`src/rtl/cpu_pkg.sv`:
```
// cpu_pkg
// Shared definitions for the 9-bit CPU fetch stage.
//   PC_W    : program counter / branch-target width, shared with the
//             instruction ROM and the branch-target LUT
//   state_t : run/halt state of the PC sequencer
package cpu_pkg;

    localparam int PC_W = 12;

    typedef enum logic [1:0] {
        IDLE = 2'd0,
        RUN  = 2'd1,
        HALT = 2'd2
    } state_t;

endpackage : cpu_pkg

```
`src/rtl/pc_next_calc.sv`:
```
// pc_next_calc
// Combinational next-PC selection for a non-stalled RUN cycle.
// Ports:
//   prog_ctr     in  [D-1:0]  current PC
//   target       in  [D-1:0]  branch-target LUT word (signed when relative)
//   branch_taken in  1        decoded branch with a true condition
//   branch_abs   in  1        1 = absolute target, 0 = PC-relative offset
//   next_pc      out [D-1:0]  PC to load if the cycle is not stalled
module pc_next_calc
    import cpu_pkg::*;
#(
    parameter int D = PC_W
) (
    input  logic [D-1:0] prog_ctr,
    input  logic [D-1:0] target,
    input  logic         branch_taken,
    input  logic         branch_abs,
    output logic [D-1:0] next_pc
);

    localparam logic [D-1:0] ONE = {{(D-1){1'b0}}, 1'b1};

    // A relative target is a signed D-bit offset. Because the sum is kept
    // modulo 2^D, a plain D-bit add of the two's complement word gives the
    // same result as sign-extending and truncating, so no wider adder is
    // needed and wrap-around in either direction is silent.
    always_comb begin
        next_pc = prog_ctr + ONE;
        if (branch_taken) begin
            if (branch_abs) begin
                next_pc = target;
            end else begin
                next_pc = prog_ctr + target;
            end
        end
    end

endmodule : pc_next_calc

```
`src/rtl/pc_sequencer.sv`:
```
// pc_sequencer
// Program-counter sequencer for the CPU fetch stage: owns the PC register,
// the IDLE/RUN/HALT state machine and a saturating retired-instruction count.
// Ports:
//   Clk          in   1     clock, rising edge
//   Reset        in   1     synchronous, active-high
//   start        in   1     launch program from PC 0 (IDLE/HALT only)
//   halt_req     in   1     decoded halt at current PC
//   stall        in   1     fetch not ready, hold PC this cycle
//   branch_taken in   1     decoded branch with a true condition
//   branch_abs   in   1     1 = absolute target, 0 = relative offset
//   target       in   D     branch-target LUT word
//   prog_ctr     out  D     current PC, registered
//   fetch_en     out  1     instruction at prog_ctr consumed this cycle
//   running      out  1     state == RUN
//   done         out  1     state == HALT
//   instr_cnt    out  CW    retired instruction count, registered
module pc_sequencer
    import cpu_pkg::*;
#(
    parameter int D  = PC_W,
    parameter int CW = 16
) (
    input  logic          Clk,
    input  logic          Reset,
    input  logic          start,
    input  logic          halt_req,
    input  logic          stall,
    input  logic          branch_taken,
    input  logic          branch_abs,
    input  logic [D-1:0]  target,
    output logic [D-1:0]  prog_ctr,
    output logic          fetch_en,
    output logic          running,
    output logic          done,
    output logic [CW-1:0] instr_cnt
);

    localparam logic [CW-1:0] CNT_ONE = {{(CW-1){1'b0}}, 1'b1};
    localparam logic [CW-1:0] CNT_MAX = '1;

    state_t        state_q, state_d;
    logic [D-1:0]  pc_d;
    logic [CW-1:0] cnt_d;
    logic [CW-1:0] cnt_inc;
    logic [D-1:0]  calc_pc;

    pc_next_calc #(.D(D)) u_next (
        .prog_ctr     (prog_ctr),
        .target       (target),
        .branch_taken (branch_taken),
        .branch_abs   (branch_abs),
        .next_pc      (calc_pc)
    );

    // Retired count saturates rather than wrapping.
    assign cnt_inc = (instr_cnt == CNT_MAX) ? instr_cnt : instr_cnt + CNT_ONE;

    // Next-state, next-PC and next-count selection. A stall outranks a halt
    // in practice: the halt is simply not seen that cycle and the decoder
    // presents it again, so stall is tested first.
    always_comb begin
        state_d = state_q;
        pc_d    = prog_ctr;
        cnt_d   = instr_cnt;
        unique case (state_q)
            IDLE, HALT: begin
                if (start) begin
                    state_d = RUN;
                    pc_d    = '0;
                    cnt_d   = '0;
                end
            end
            RUN: begin
                if (!stall) begin
                    cnt_d = cnt_inc;
                    if (halt_req) begin
                        state_d = HALT;
                    end else begin
                        pc_d = calc_pc;
                    end
                end
            end
            default: begin
                state_d = IDLE;
                pc_d    = '0;
                cnt_d   = '0;
            end
        endcase
    end

    // State, PC and counter registers; reset wins over everything.
    always_ff @(posedge Clk) begin
        if (Reset) begin
            state_q   <= IDLE;
            prog_ctr  <= '0;
            instr_cnt <= '0;
        end else begin
            state_q   <= state_d;
            prog_ctr  <= pc_d;
            instr_cnt <= cnt_d;
        end
    end

    assign running  = (state_q == RUN);
    assign done     = (state_q == HALT);
    assign fetch_en = running & ~stall;

endmodule : pc_sequencer
```
`config.mk`:
```
export PLATFORM = ihp-sg13g2
export DESIGN_NAME = pc_sequencer
export DESIGN_NICKNAME = d
export VERILOG_FILES = /design/src/rtl/cpu_pkg.sv /design/src/rtl/pc_next_calc.sv /design/src/rtl/pc_sequencer.sv
export SDC_FILE = /design/constraint.sdc
export NUM_CORES = 1
export LEC_CHECK = 0
export ABC_AREA = 0
export BUFFER_PORTS_ARGS = -buffer_cell sg13g2_buf_4
export CORE_MARGIN = 25
export CORE_UTILIZATION = 58
export DETAILED_ROUTE_END_ITERATION = 10
export PLACE_DENSITY = 0.82
export SYNTH_ARGS = -nofsm -noshare
export SYNTH_HDL_FRONTEND = slang
export SYNTH_SLANG_ARGS = --single-unit
```
`constraint.sdc`:
```
create_clock -name Clk -period 2.1 [get_ports Clk]
set_input_delay 0 -clock Clk [delete_from_list [all_inputs] [get_ports Clk]]
set_output_delay 0 -clock Clk [all_outputs]
set_load 0.005 [all_outputs]
```
==> summary.txt, run 1 <==
Floorplanning
  – Initial Util: 0.600
  – Row count: 23
  – Tap cell count: 0
  – Die H: 139 um
  – Core ar.: 7720 um^2
  – DIE AREA: 19400 um^2
  – Number of top-level pins: 50
  – Die width: 139 um

Timing
  – Slew headroom: 0.849
  – Worst Skew: 4.54 ps
  – TNS Setup: 0 ps
  – Final setup fails: 0
  – Max-fanout violation count: 0
  – Final Hold Violating Endpoints: 0
  – Final Cycle Share: 0.837
  – Max Slew Vio Count: 0
  – Fmax: 569 MHz
  – RSZ-0062 raised after global routing: false
  – Worst Max-Slew Pin Slew: 378 ps
  – Tmin final: 1760 ps

Worst setup path
  – Critical path peak fanout: 8
  – CP endpoint kind: register
  – Setup crit start kind: register
  – Arr. time, crit path: 1840 ps
  – Slowest-stage cell, CP: dfrbpq_1
  – Crit Path Category: register to register
  – WP data required: 2190 ps
  – Most Frequent Cell on Critical Path: o21ai_1
  – Largest stage delay on the critical path: 270 ps
  – Critical Path, Cell by Cell: or2_1 -> o21ai_1 -> o21ai_1 -> and4_2 -> a22oi_1 -> nor3_2 -> mux2_1 -> a221oi_1 -> nand3_1

GRT
  – GRT Util Overall: 0.0699
  – Number of global-route vias before repair: 2681
  – Largest net degree at the start of global routing: 9
  – Initial antenna violation count: 0
  – Total congestion overflow: 0
  – Global-route wire length before repair: 16.1 mm

Clock tree
  – Clk root buf: buf_4
  – Worst skew pair latency: 220 ps
  – CTS sink cnt: 30
  – Postcts setup bufs: 0
  – CTS Buffer Depth: 2
  – TritonCTS clock tree: built
  – Cts bufs inserted: 9
  – Worst-path clk slew: 40 ps
  – Max H-tree Level: 3

Pwr
  – Power per cell area: 219 nW/um^2
  – Total Power: 1.23 mW
  – Peak VDD IR: 1.92 mV
  – Leakage: 155 nW

Final layout
  – Layout Nets: 471
  – N_diodes: 0
  – Number of fill cells in the layout: 417
  – Most common cell after layout, fill and taps aside: buf_4
  – Fraction of layout cells with a size suffix above 1: 0.144
  – Synthesis-to-finish area growth: 21.5%
  – Most frequent cells in the layout: 58 x buf_4, 52 x o21ai_1, 40 x nor2_1

Detailed routing
  – Initial DRC Count: 267
  – TritonRoute pass-1 iters: 4
  – DR vias/cell: 6.08
  – WL Metal3: 4.18 mm
  – Post-route DRC: 0
  – WL Metal2: 5.25 mm
  – Vias: 2747
  – WL/cell: 21.6 um
  – Total wire length: 9.77 mm
  – Metal4 WL post-DR: 334 um
  – Final ANT Viol Nets: 0

Worst hold path
  – Hold/Removal Path Class: input pin to register

Run
  – Max Cap Viol: 0

Logic synthesis
  – Synthesized area per cell: 12.9 um^2
  – #FFs+latches synth: 30
  – Syn Std Cell Area: 4640 um^2
  – Ys Warns: 1
  – Primary FF master, synth: dfrbpq_1
  – Mapped Cells: 359
  – Post-synth cell types: 37
  – Post-synthesis sequential area ratio: 0.317

Placement
  – Detailed Place HPWL: 7.87 mm
  – GP Congestion: 0.495
  – IO Port Bufs: 49

Outcome
  – Status: complete, no violations
-- worst paths after layout --
path,slack (ps),depth (start not counted),to,start
worst min-delay path,40,3,prog_ctr[7],target[7]
worst max register to register,340,9,prog_ctr[10],prog_ctr[3]
worst min register to register,330,2,instr_cnt[14],instr_cnt[14]
worst max-delay path,340,9,prog_ctr[10],prog_ctr[3]
-- through the flow --
| step | setup WS, ps | instance area, um^2 | util | cells | hold slack (ps) |
|---|---|---|---|---|---|
| detailed placement | 369 | 5470 | 0.709 | 440 | 153 |
| finish | 343 | 5630 | 0.729 | 452 | 39.0 |
| floorplan | 521 | 4850 | - | 388 | 27.2 |
| CTS | 353 | 5630 | 0.729 | 452 | 21.3 |
| global placement | 434 | 5470 | 0.709 | 440 | 148 |
| global route | 162 | 5630 | 0.729 | 452 | 36.6 |
-- state kept, by name, indices dropped and copies added, names as in the netlist --
name / cells
instr_cnt: 16
state_q: 2
prog_ctr: 12
-- cells in the mapped netlist (all sizes together) (2+ instances only) --
master	number	share of area
a21o	4	0.011
a21oi	32	0.063
a221oi	4	0.013
a22oi	11	0.026
and2	16	0.031
and3	7	0.019
and4	4	0.013
buf	22	0.057
dfrbpq	30	0.32
inv	14	0.016
mux2	3	0.012
nand2	22	0.034
nand2b	10	0.020
nand3	12	0.023
nand3b	9	0.025
nand4	9	0.021
nor2	40	0.063
nor2b	9	0.018
nor3	23	0.047
nor4	3	0.0070
o21ai	52	0.10
or2	7	0.014
or3	2	0.0059
or4	3	0.0094
xnor2	5	0.016
xor2	5	0.016
-- where the power goes --
group	switching, mW	internal (mW)
clock	0.137	0.159
combinational	0.0887	0.0628
sequential	0.00540	0.781
-- worst max-delay path, delay by kind of cell, from the launching register on --
family | cells | cell delay, ps
and+or+nand+nor | 4 | 620
AOI/OAI and AO/OA | 4 | 530
DFF | 1 | 270
muxes | 1 | 200
-- timing repair --
action,4_1_cts,5_1_grt
hold buffers,1,0
endpoints found under the hold margin,3,0
resized for setup,0,0
-- cell families after synthesis --
family                    Yosys count  share of synthesized area
muxes                               3                     0.0121
buffers and inverters              36                     0.0736
other                               1                    0.00157
DFF                                30                      0.317
and+or+nand+nor                   176                      0.351
xor gates and xnor gates           10                     0.0313
AOI/OAI and AO/OA                 103                      0.214
-- cell type report --
class / instances / area [um^2] / area share
Inverter: 14 / 76.2 / 0.0135
Timing Repair Buffer: 75 / 909 / 0.161
Clock inverter: 2 / 10.9 / 0.00193
Clock buffer: 9 / 131 / 0.0232
Tie cell: 30 / 218 / 0.0387
Sequential cell: 30 / 1470 / 0.261
Multi-Input combinational cell: 292 / 2820 / 0.500
-- routing by layer --
metal   track usage  part of all wire
Metal2        0.184              0.54
Metal3        0.103              0.43
Metal4      0.00164             0.034
Metal5            0                 0
Power figures use the tool's default switching activity.
==> inputs of run 2 (changes only) <==
--- a/config.mk
+++ b/config.mk
@@ -8,9 +8,9 @@
 export ABC_AREA = 0
 export BUFFER_PORTS_ARGS = -buffer_cell sg13g2_buf_4
 export CORE_MARGIN = 25
-export CORE_UTILIZATION = 58
+export CORE_UTILIZATION = 52
 export DETAILED_ROUTE_END_ITERATION = 10
-export PLACE_DENSITY = 0.82
+export PLACE_DENSITY = 0.78
 export SYNTH_ARGS = -nofsm -noshare
 export SYNTH_HDL_FRONTEND = slang
 export SYNTH_SLANG_ARGS = --single-unit
==> constraint.sdc (replaced) <==
create_clock -name Clk -period 1.5 [get_ports Clk]
set_input_delay 0 -clock Clk [delete_from_list [all_inputs] [get_ports Clk]]
set_output_delay 0 -clock Clk [all_outputs]
set_load 0.005 [all_outputs]
==> run 2 against run 1 <==
Against the previous run: the run now ends with negative setup slack unresolved; final cell count increased by 8.2%; register-to-register slack lost 470 ps; hold slack lost 14 ps; sequential power is 40% higher; global-route usage is 0.11 points lower; setup slack worse by 470 ps; power increased by 46%; non-clock buffer count is 32 higher.
==> summary.txt, run 2 (synthesized netlist as in run 1, its figures left out) <==
Final layout
  – Design area: 5990 um^2 (+6.3%)
  – Most common cell after layout, fill and taps aside: buf_4
  – Number of fill cells in the layout: 451 (+8.2%)
  – Final Non-Filler Cells: 489 (+8.2%)
  – N_diodes: 0 (unchanged)
  – Final core utilization: 0.705 (-0.0246)
  – Largest Register: instr_cnt
  – Synthesis-to-finish area growth: 29.1%
  – Most frequent cells in the layout: 58 x buf_4, 56 x buf_1, 52 x o21ai_1
  – Largest registers: instr_cnt (16), prog_ctr (12), state_q (2)
  – Layout Nets: 503 (+6.8%)
  – Fraction of layout cells with a size suffix above 1: 0.174 (+0.0300)
  – Max FFs per register: 16 (unchanged)

Worst setup path
  – Largest delay share family, worst path: simple AND/OR/NAND/NOR gates
  – CP endpoint kind: register
  – Slowest-stage cell, CP: and4_2
  – Setup crit start kind: register
  – Most Frequent Cell on Critical Path: a221oi_1
  – Largest stage delay on the critical path: 200 ps (-70 ps)
  – WP data required: 1600 ps (-590 ps)
  – Critical Path, Cell by Cell: and2_1 -> a221oi_1 -> buf_2 -> o21ai_1 -> and4_2 -> a22oi_1 -> nor3_2 -> mux2_1 -> a221oi_1 -> nand3_1
  – Critical path peak fanout: 5 (-3)
  – WP buf/inv: 1 (+1)
  – Arr. time, crit path: 1720 ps (-120 ps)
  – Crit Path Category: register to register

Floorplanning
  – DIE AREA: 20900 um^2 (+7.3%)
  – Die width: 144 um (+3.6%)
  – Die H: 144 um (+3.6%)
  – Initial Util: 0.546 (-0.0545)
  – Tap cell count: 0 (unchanged)
  – Core ar.: 8490 um^2 (+10%)
  – Number of top-level pins: 50 (unchanged)
  – Row count: 24 (+4.3%)

Detailed routing
  – WL Metal3: 4.33 mm (+3.4%)
  – Metal4 WL post-DR: 579 um (+73%)
  – DR vias/cell: 5.95 (-2.1%)
  – Post-route DRC: 0 (unchanged)
  – Total wire length: 10.5 mm (+7.9%)
  – Vias: 2908 (+5.9%)
  – WL Metal2: 5.63 mm (+7.3%)
  – Initial DRC Count: 293 (+9.7%)
  – TritonRoute pass-1 iters: 4 (unchanged)
  – WL/cell: 21.6 um (-0.26%)
  – Final ANT Viol Nets: 0 (unchanged)
  – DR top layer: Metal4

Clock tree
  – Clk root buf: buf_4
  – CTS sink cnt: 30 (unchanged)
  – TritonCTS clock tree: built
  – Worst-path clk slew: 40 ps (about the same)
  – Max H-tree Level: 3 (unchanged)
  – CTS Buffer Depth: 2 (unchanged)
  – Cts bufs inserted: 9 (unchanged)
  – Worst skew pair latency: 230 ps (about the same)

Timing
  – Worst Max-Slew Pin Slew: 361 ps (-17.3 ps)
  – Slew headroom: 0.856 (+0.00689)
  – Fmax: 616 MHz (+8.2%)
  – Setup slack after layout: -124 ps (-467 ps)
  – RSZ-0062 raised after global routing: true
  – Final setup fails: 7 (+7)
  – Worst Skew: 7.69 ps (+3.15 ps)
  – Max-fanout violation count: 0 (unchanged)
  – Final Hold Violating Endpoints: 0 (unchanged)
  – TNS Setup: -431 ps (-431 ps)
  – Max Slew Vio Count: 0 (unchanged)
  – Final Cycle Share: 1.08 (+0.246)
  – Tmin final: 1620 ps (-133 ps)

GRT
  – Number of global-route vias before repair: 2698 (+0.63%)
  – Global-route wire length before repair: 16.8 mm (+4.2%)
  – Initial antenna violation count: 0 (unchanged)
  – GRT Util Overall: 0.0688 (-0.00105)
  – Total congestion overflow: 0 (unchanged)
  – Largest net degree at the start of global routing: 9 (unchanged)

Outcome
  – Failing checks: negative setup slack
  – Status: complete, but fails checks

Placement
  – GP Congestion: 0.480 (-3.0%)
  – Dpl ws: -83.9 ps (-453 ps)
  – Placed Cells: 464 (+5.5%)
  – IO Port Bufs: 49 (unchanged)
  – Detailed Place HPWL: 8.18 mm (+3.9%)
  – Placed standard-cell area: 5680 um^2 (+3.7%)

Pwr
  – Leakage: 188 nW (+21%)
  – Peak VDD IR: 4.76 mV (+150%)
  – Power per cell area: 302 nW/um^2 (+38%)

Worst hold path
  – Hold/Removal Path Class: input pin to register

Run
  – Max Cap Viol: 0 (unchanged)
run 2: routing by layer:
| layer | vias to the layer above | track usage |
|---|---|---|
| Metal1 | 1521 | - |
| Metal2 | 1276 | 0.190 |
| Metal3 | 111 | 0.0954 |
| Metal4 | 0 | 0.00150 |
| Metal5 | - | 0 |
run 2: final timing paths:
| path | from | to | slack, ps | depth (start not counted) |
|---|---|---|---|---|
| min | target[7] | prog_ctr[7] | 30 | 3 |
| max reg2reg | prog_ctr[0] | prog_ctr[10] | -120 | 10 |
| max | prog_ctr[0] | prog_ctr[10] | -120 | 10 |
| min reg2reg | instr_cnt[5] | instr_cnt[5] | 330 | 2 |
run 2: what timing repair did:
item / 4_1_cts / 5_1_grt
resized for setup: 3 / 9
pin swaps: 7 / 14
hold endpoints to repair: 1 / 0
setup endpoints to repair: 6 / 25
hold buffers: 1 / 0
setup buffers: 3 / 7
run 2: final cells by class:
cell class                 count  area, um^2  share of cell area
multi-input combinational    292        2870               0.479
sequential                    30        1480               0.247
timing repair buffer         107        1170               0.195
tie                           30         218              0.0364
clock buffer                  14         167              0.0279
inverter                      14        76.2              0.0127
clock inverter                 2        10.9             0.00182
run 2: where the power goes:
| part | switching [mW] | internal [mW] |
|---|---|---|
| logic | 0.133 | 0.0984 |
| registers | 0.00577 | 1.09 |
| clock network | 0.216 | 0.260 |
run 2: tightest hold or removal path, stage by stage:
cell and delay [ps]:
buf_4 70, xnor2_1 80, o21ai_1 70
run 2: metrics by stage:
| step | power, mW | hold WS (ps) |
|---|---|---|
| final | 1.81 | 25.4 |
| after detailed placement | 1.33 | 156 |
| after CTS | 1.81 | 19.0 |
| after global placement | 1.33 | 158 |
| after floorplan | 1.24 | 27.2 |
| after global routing | 1.89 | 3.25 |
==> inputs of run 3 (changes only) <==
--- a/config.mk
+++ b/config.mk
@@ -5,12 +5,14 @@
 export SDC_FILE = /design/constraint.sdc
 export NUM_CORES = 1
 export LEC_CHECK = 0
-export ABC_AREA = 0
+export ABC_AREA = 1
 export BUFFER_PORTS_ARGS = -buffer_cell sg13g2_buf_4
 export CORE_MARGIN = 25
-export CORE_UTILIZATION = 52
+export CORE_UTILIZATION = 51
+export CTS_CLUSTER_DIAMETER = 60
 export DETAILED_ROUTE_END_ITERATION = 10
 export PLACE_DENSITY = 0.78
+export SKIP_LAST_GASP = 1
 export SYNTH_ARGS = -nofsm -noshare
 export SYNTH_HDL_FRONTEND = slang
 export SYNTH_SLANG_ARGS = --single-unit
==> run 3 against run 2 <==
Against the previous run: the flow still finishes with violations (negative setup slack); clock power about the same; critical path depth increased by 17; non-clock buffer count increased by 91; clock skew increased by 1.9 ps; combinational power increased by 39%; flip-flop and latch count unchanged; hold slack improved by 39 ps; core utilization increased by 14 points; maximum frequency decreased by 19%; first-iteration DRC count increased by 2.0%; cell area increased by 8.0%; critical path type unchanged; largest cell class unchanged; largest power group unchanged; highest routed layer is now Metal5.
==> summary.txt, run 3 <==
GRT
  – Metal3 Use GR: 0.0982 (+0.00283)
  – Initial antenna violation count: 0 (unchanged)
  – GRT Metal2 Usage: 0.234 (+0.0446)
  – GR peak layer: Metal2
  – GRT Util Overall: 0.0801 (+0.0112)
  – Metal4 Usage GRT: 0.00446 (+0.00296)
  – Number of global-route vias before repair: 2877 (+6.6%)
  – Largest net degree at the start of global routing: 9 (unchanged)
  – Total congestion overflow: 0 (unchanged)
  – Global-route wire length before repair: 17.9 mm (+6.5%)

Final layout
  – Fraction of layout cells with a size suffix above 1: 0.270 (+0.0961)
  – Largest Register: instr_cnt
  – Max FFs per register: 16 (unchanged)
  – Largest registers: instr_cnt (16), prog_ctr (12), state_q (2)
  – Number of fill cells in the layout: 318 (-29%)
  – Most frequent cells in the layout: 141 x buf_1, 60 x buf_4, 50 x nand2_1
  – Synthesis-to-finish area growth: 60.2%
  – Final Non-Filler Cells: 578 (+18%)
  – Layout Nets: 593 (+18%)
  – N_diodes: 0 (unchanged)
  – Most common cell after layout, fill and taps aside: buf_1
  – Final core utilization: 0.842 (+0.137)
  – Design area: 6460 um^2 (+8.0%)

Worst setup path
  – Slowest-stage cell, CP: dfrbpq_2
  – Arr. time, crit path: 2090 ps (+370 ps)
  – WP buf/inv: 11 (+10)
  – WP data required: 1590 ps (about the same)
  – Critical path peak fanout: 8 (+3)
  – CP endpoint kind: register
  – Largest delay share family, worst path: simple AND/OR/NAND/NOR gates
  – Setup crit start kind: register
  – Crit Path Category: register to register
  – Most Frequent Cell on Critical Path: inv_2
  – Largest stage delay on the critical path: 200 ps (about the same)

Placement
  – Placed standard-cell area: 5460 um^2 (-3.7%)
  – Placed Cells: 487 (+5.0%)
  – GP Congestion: 0.501 (+4.4%)
  – Detailed Place HPWL: 7.18 mm (-12%)
  – IO Port Bufs: 49 (unchanged)

Logic synthesis
  – Largest family of logic cells by synthesized area: simple AND/OR/NAND/NOR gates
  – Ys Warns: 1 (unchanged)
  – Post-synth cell types: 23 (-38%)
  – Mux share of post-synthesis cell area: 0 (-0.0121)
  – Post-synthesis sequential area ratio: 0.364 (+0.0472)
  – Compound-Gate Fraction of Synth Area: 0.151 (-0.0630)
  – XOR/XNOR share of the synthesized area: 0.0252 (-0.00613)
  – Mapped Cells: 344 (-4.2%)
  – Primary FF master, synth: dfrbpq_1
  – Simple-gate share of the synthesized area: 0.352 (+0.00137)
  – Synth cell count leaders: 64 x nand2_1, 49 x inv_1, 35 x a21oi_1
  – Yosys top cell by area: dfrbpq_1
  – Synth area leaders: dfrbpq_1 36%, nand2_1 12%, a21oi_1 7.9%
  – Syn Std Cell Area: 4040 um^2 (-13%)
  – Synthesized area per cell: 11.7 um^2 (-9.2%)
  – #FFs+latches synth: 30 (unchanged)
  – Top-area cell type share of the netlist area: 0.364 (+0.0472)
  – Most instantiated library cell after synthesis: nand2_1

Timing
  – Tmin final: 2010 ps (+382 ps)
  – Max Slew Vio Count: 0 (unchanged)
  – Final Cycle Share: 1.34 (+0.255)
  – Max-fanout violation count: 0 (unchanged)
  – Setup slack after layout: -506 ps (-382 ps)
  – Worst Max-Slew Pin Slew: 246 ps (-114 ps)
  – Final setup fails: 20 (+13)
  – Slew headroom: 0.902 (+0.0456)
  – Worst Skew: 9.55 ps (+1.86 ps)
  – RSZ-0062 raised after global routing: true
  – Fmax: 499 MHz (-19%)
  – Final Hold Violating Endpoints: 0 (unchanged)

Floorplanning
  – Initial Util: 0.526 (-0.0204)
  – DIE AREA: 19300 um^2 (-7.4%)
  – Tap cell count: 0 (unchanged)
  – Die width: 139 um (-3.8%)
  – Core ar.: 7680 um^2 (-9.6%)
  – Row count: 23 (-4.2%)
  – Die H: 139 um (-3.8%)
  – Number of top-level pins: 50 (unchanged)

Detailed routing
  – TritonRoute pass-1 iters: 5 (+1)
  – DR vias/cell: 5.38 (-9.5%)
  – Initial DRC Count: 299 (+2.0%)
  – Total wire length: 11.7 mm (+11%)
  – Vias: 3110 (+6.9%)
  – Post-route DRC: 0 (unchanged)
  – WL/cell: 20.2 um (-6.1%)
  – Final ANT Viol Nets: 0 (unchanged)

Clock tree
  – Worst skew pair latency: 230 ps (about the same)
  – Worst-path clk slew: 40 ps (about the same)
  – Max H-tree Level: 3 (unchanged)
  – Cts bufs inserted: 9 (unchanged)
  – TritonCTS clock tree: built
  – Clk root buf: buf_4
  – CTS Buffer Depth: 2 (unchanged)
  – CTS sink cnt: 30 (unchanged)

Pwr
  – Leakage: 124 nW (-34%)
  – Clock share of power: 0.247 (-0.016)
  – Peak VDD IR: 6.35 mV (+33%)
  – Switching Fraction: 0.215 (+0.0193)
  – Power per cell area: 299 nW/um^2 (-1.1%)
  – Total Power: 1.93 mW (+6.8%)
  – P_sw: 416 uW (+17%)
  – Power share of the combinational group: 0.166 (+0.038)
  – Sequential Power Share: 0.587 (-0.022)
  – P_int: 1.51 mW (+4.3%)

Outcome
  – Status: complete, but fails checks
  – Failing checks: negative setup slack

Run
  – Max Cap Viol: 0 (unchanged)

Worst hold path
  – Hold/Removal Path Class: input pin to register
==> run 3: power groups by stage <==
stage	Clock (mW)	Combinational, mW	Sequential [mW]
after floorplan	0	0.143	1.15
after global placement	0	0.267	1.14
after detailed placement	0	0.272	1.14
after CTS	0.476	0.288	1.13
after global routing	0.521	0.354	1.13
final	0.477	0.320	1.13
==> run 3: what timing repair did <==
item	CTS	global route
resized for setup	28	37
setup endpoints to repair	20	27
hold buffers	1	0
pin swaps	24	23
hold endpoints to repair	4	0
setup buffers	78	16
==> run 3: path summary, 6_finish.rpt <==
path,startpoint,slack [ps],end,cells after the start
setup / recovery,instr_cnt[1],-510,instr_cnt[5],27
hold / removal,target[6],60,prog_ctr[6],5
setup reg to reg,instr_cnt[1],-510,instr_cnt[5],27
hold reg to reg,state_q[1],330,state_q[1],2
==> run 3: logic make-up (layout without fill, tap and decap cells) <==
logic type	count (synthesis)	in the layout
buffers and inverters	68	273
AOI/OAI and AO/OA	66	66
DFF	30	30
other	1	30
xor gates and xnor gates	7	7
and+or+nand+nor	172	172
==> run 3: per-layer routing <==
layer / vias up / wire length, um
Metal1: 1552 / -
Metal2: 1358 / 6370
Metal3: 193 / 4120
Metal4: 7 / 1150
Metal5: - / 62
==> run 3: per-stage QoR <==
step	hold slack (ps)	setup WS (ps)	TNS, ps
after global routing	49.4	-664	-11140
after global placement	169	-188	-2750
after floorplan	27.2	-236	-2840
after CTS	54.4	-283	-4540
after detailed placement	170	-271	-4210
final	63.9	-506	-7770
==> run 3: final cells by class <==
| cell class | count | area (um^2) | share of cell area |
|---|---|---|---|
| clock buffers | 13 | 160 | 0.0247 |
| clock inverters | 2 | 10.9 | 0.00168 |
| inverters | 60 | 367 | 0.0567 |
| multi-input cells | 245 | 2360 | 0.364 |
| flip-flops and latches | 30 | 1480 | 0.229 |
| tie cells | 30 | 218 | 0.0337 |
| repair buffers | 198 | 1880 | 0.290 |
==> run 3: worst min-delay path: stages <==
cell	delay, ps
buf_4	60
nand2_1	40
nand3_1	70
nand2_1	40
o21ai_1	40
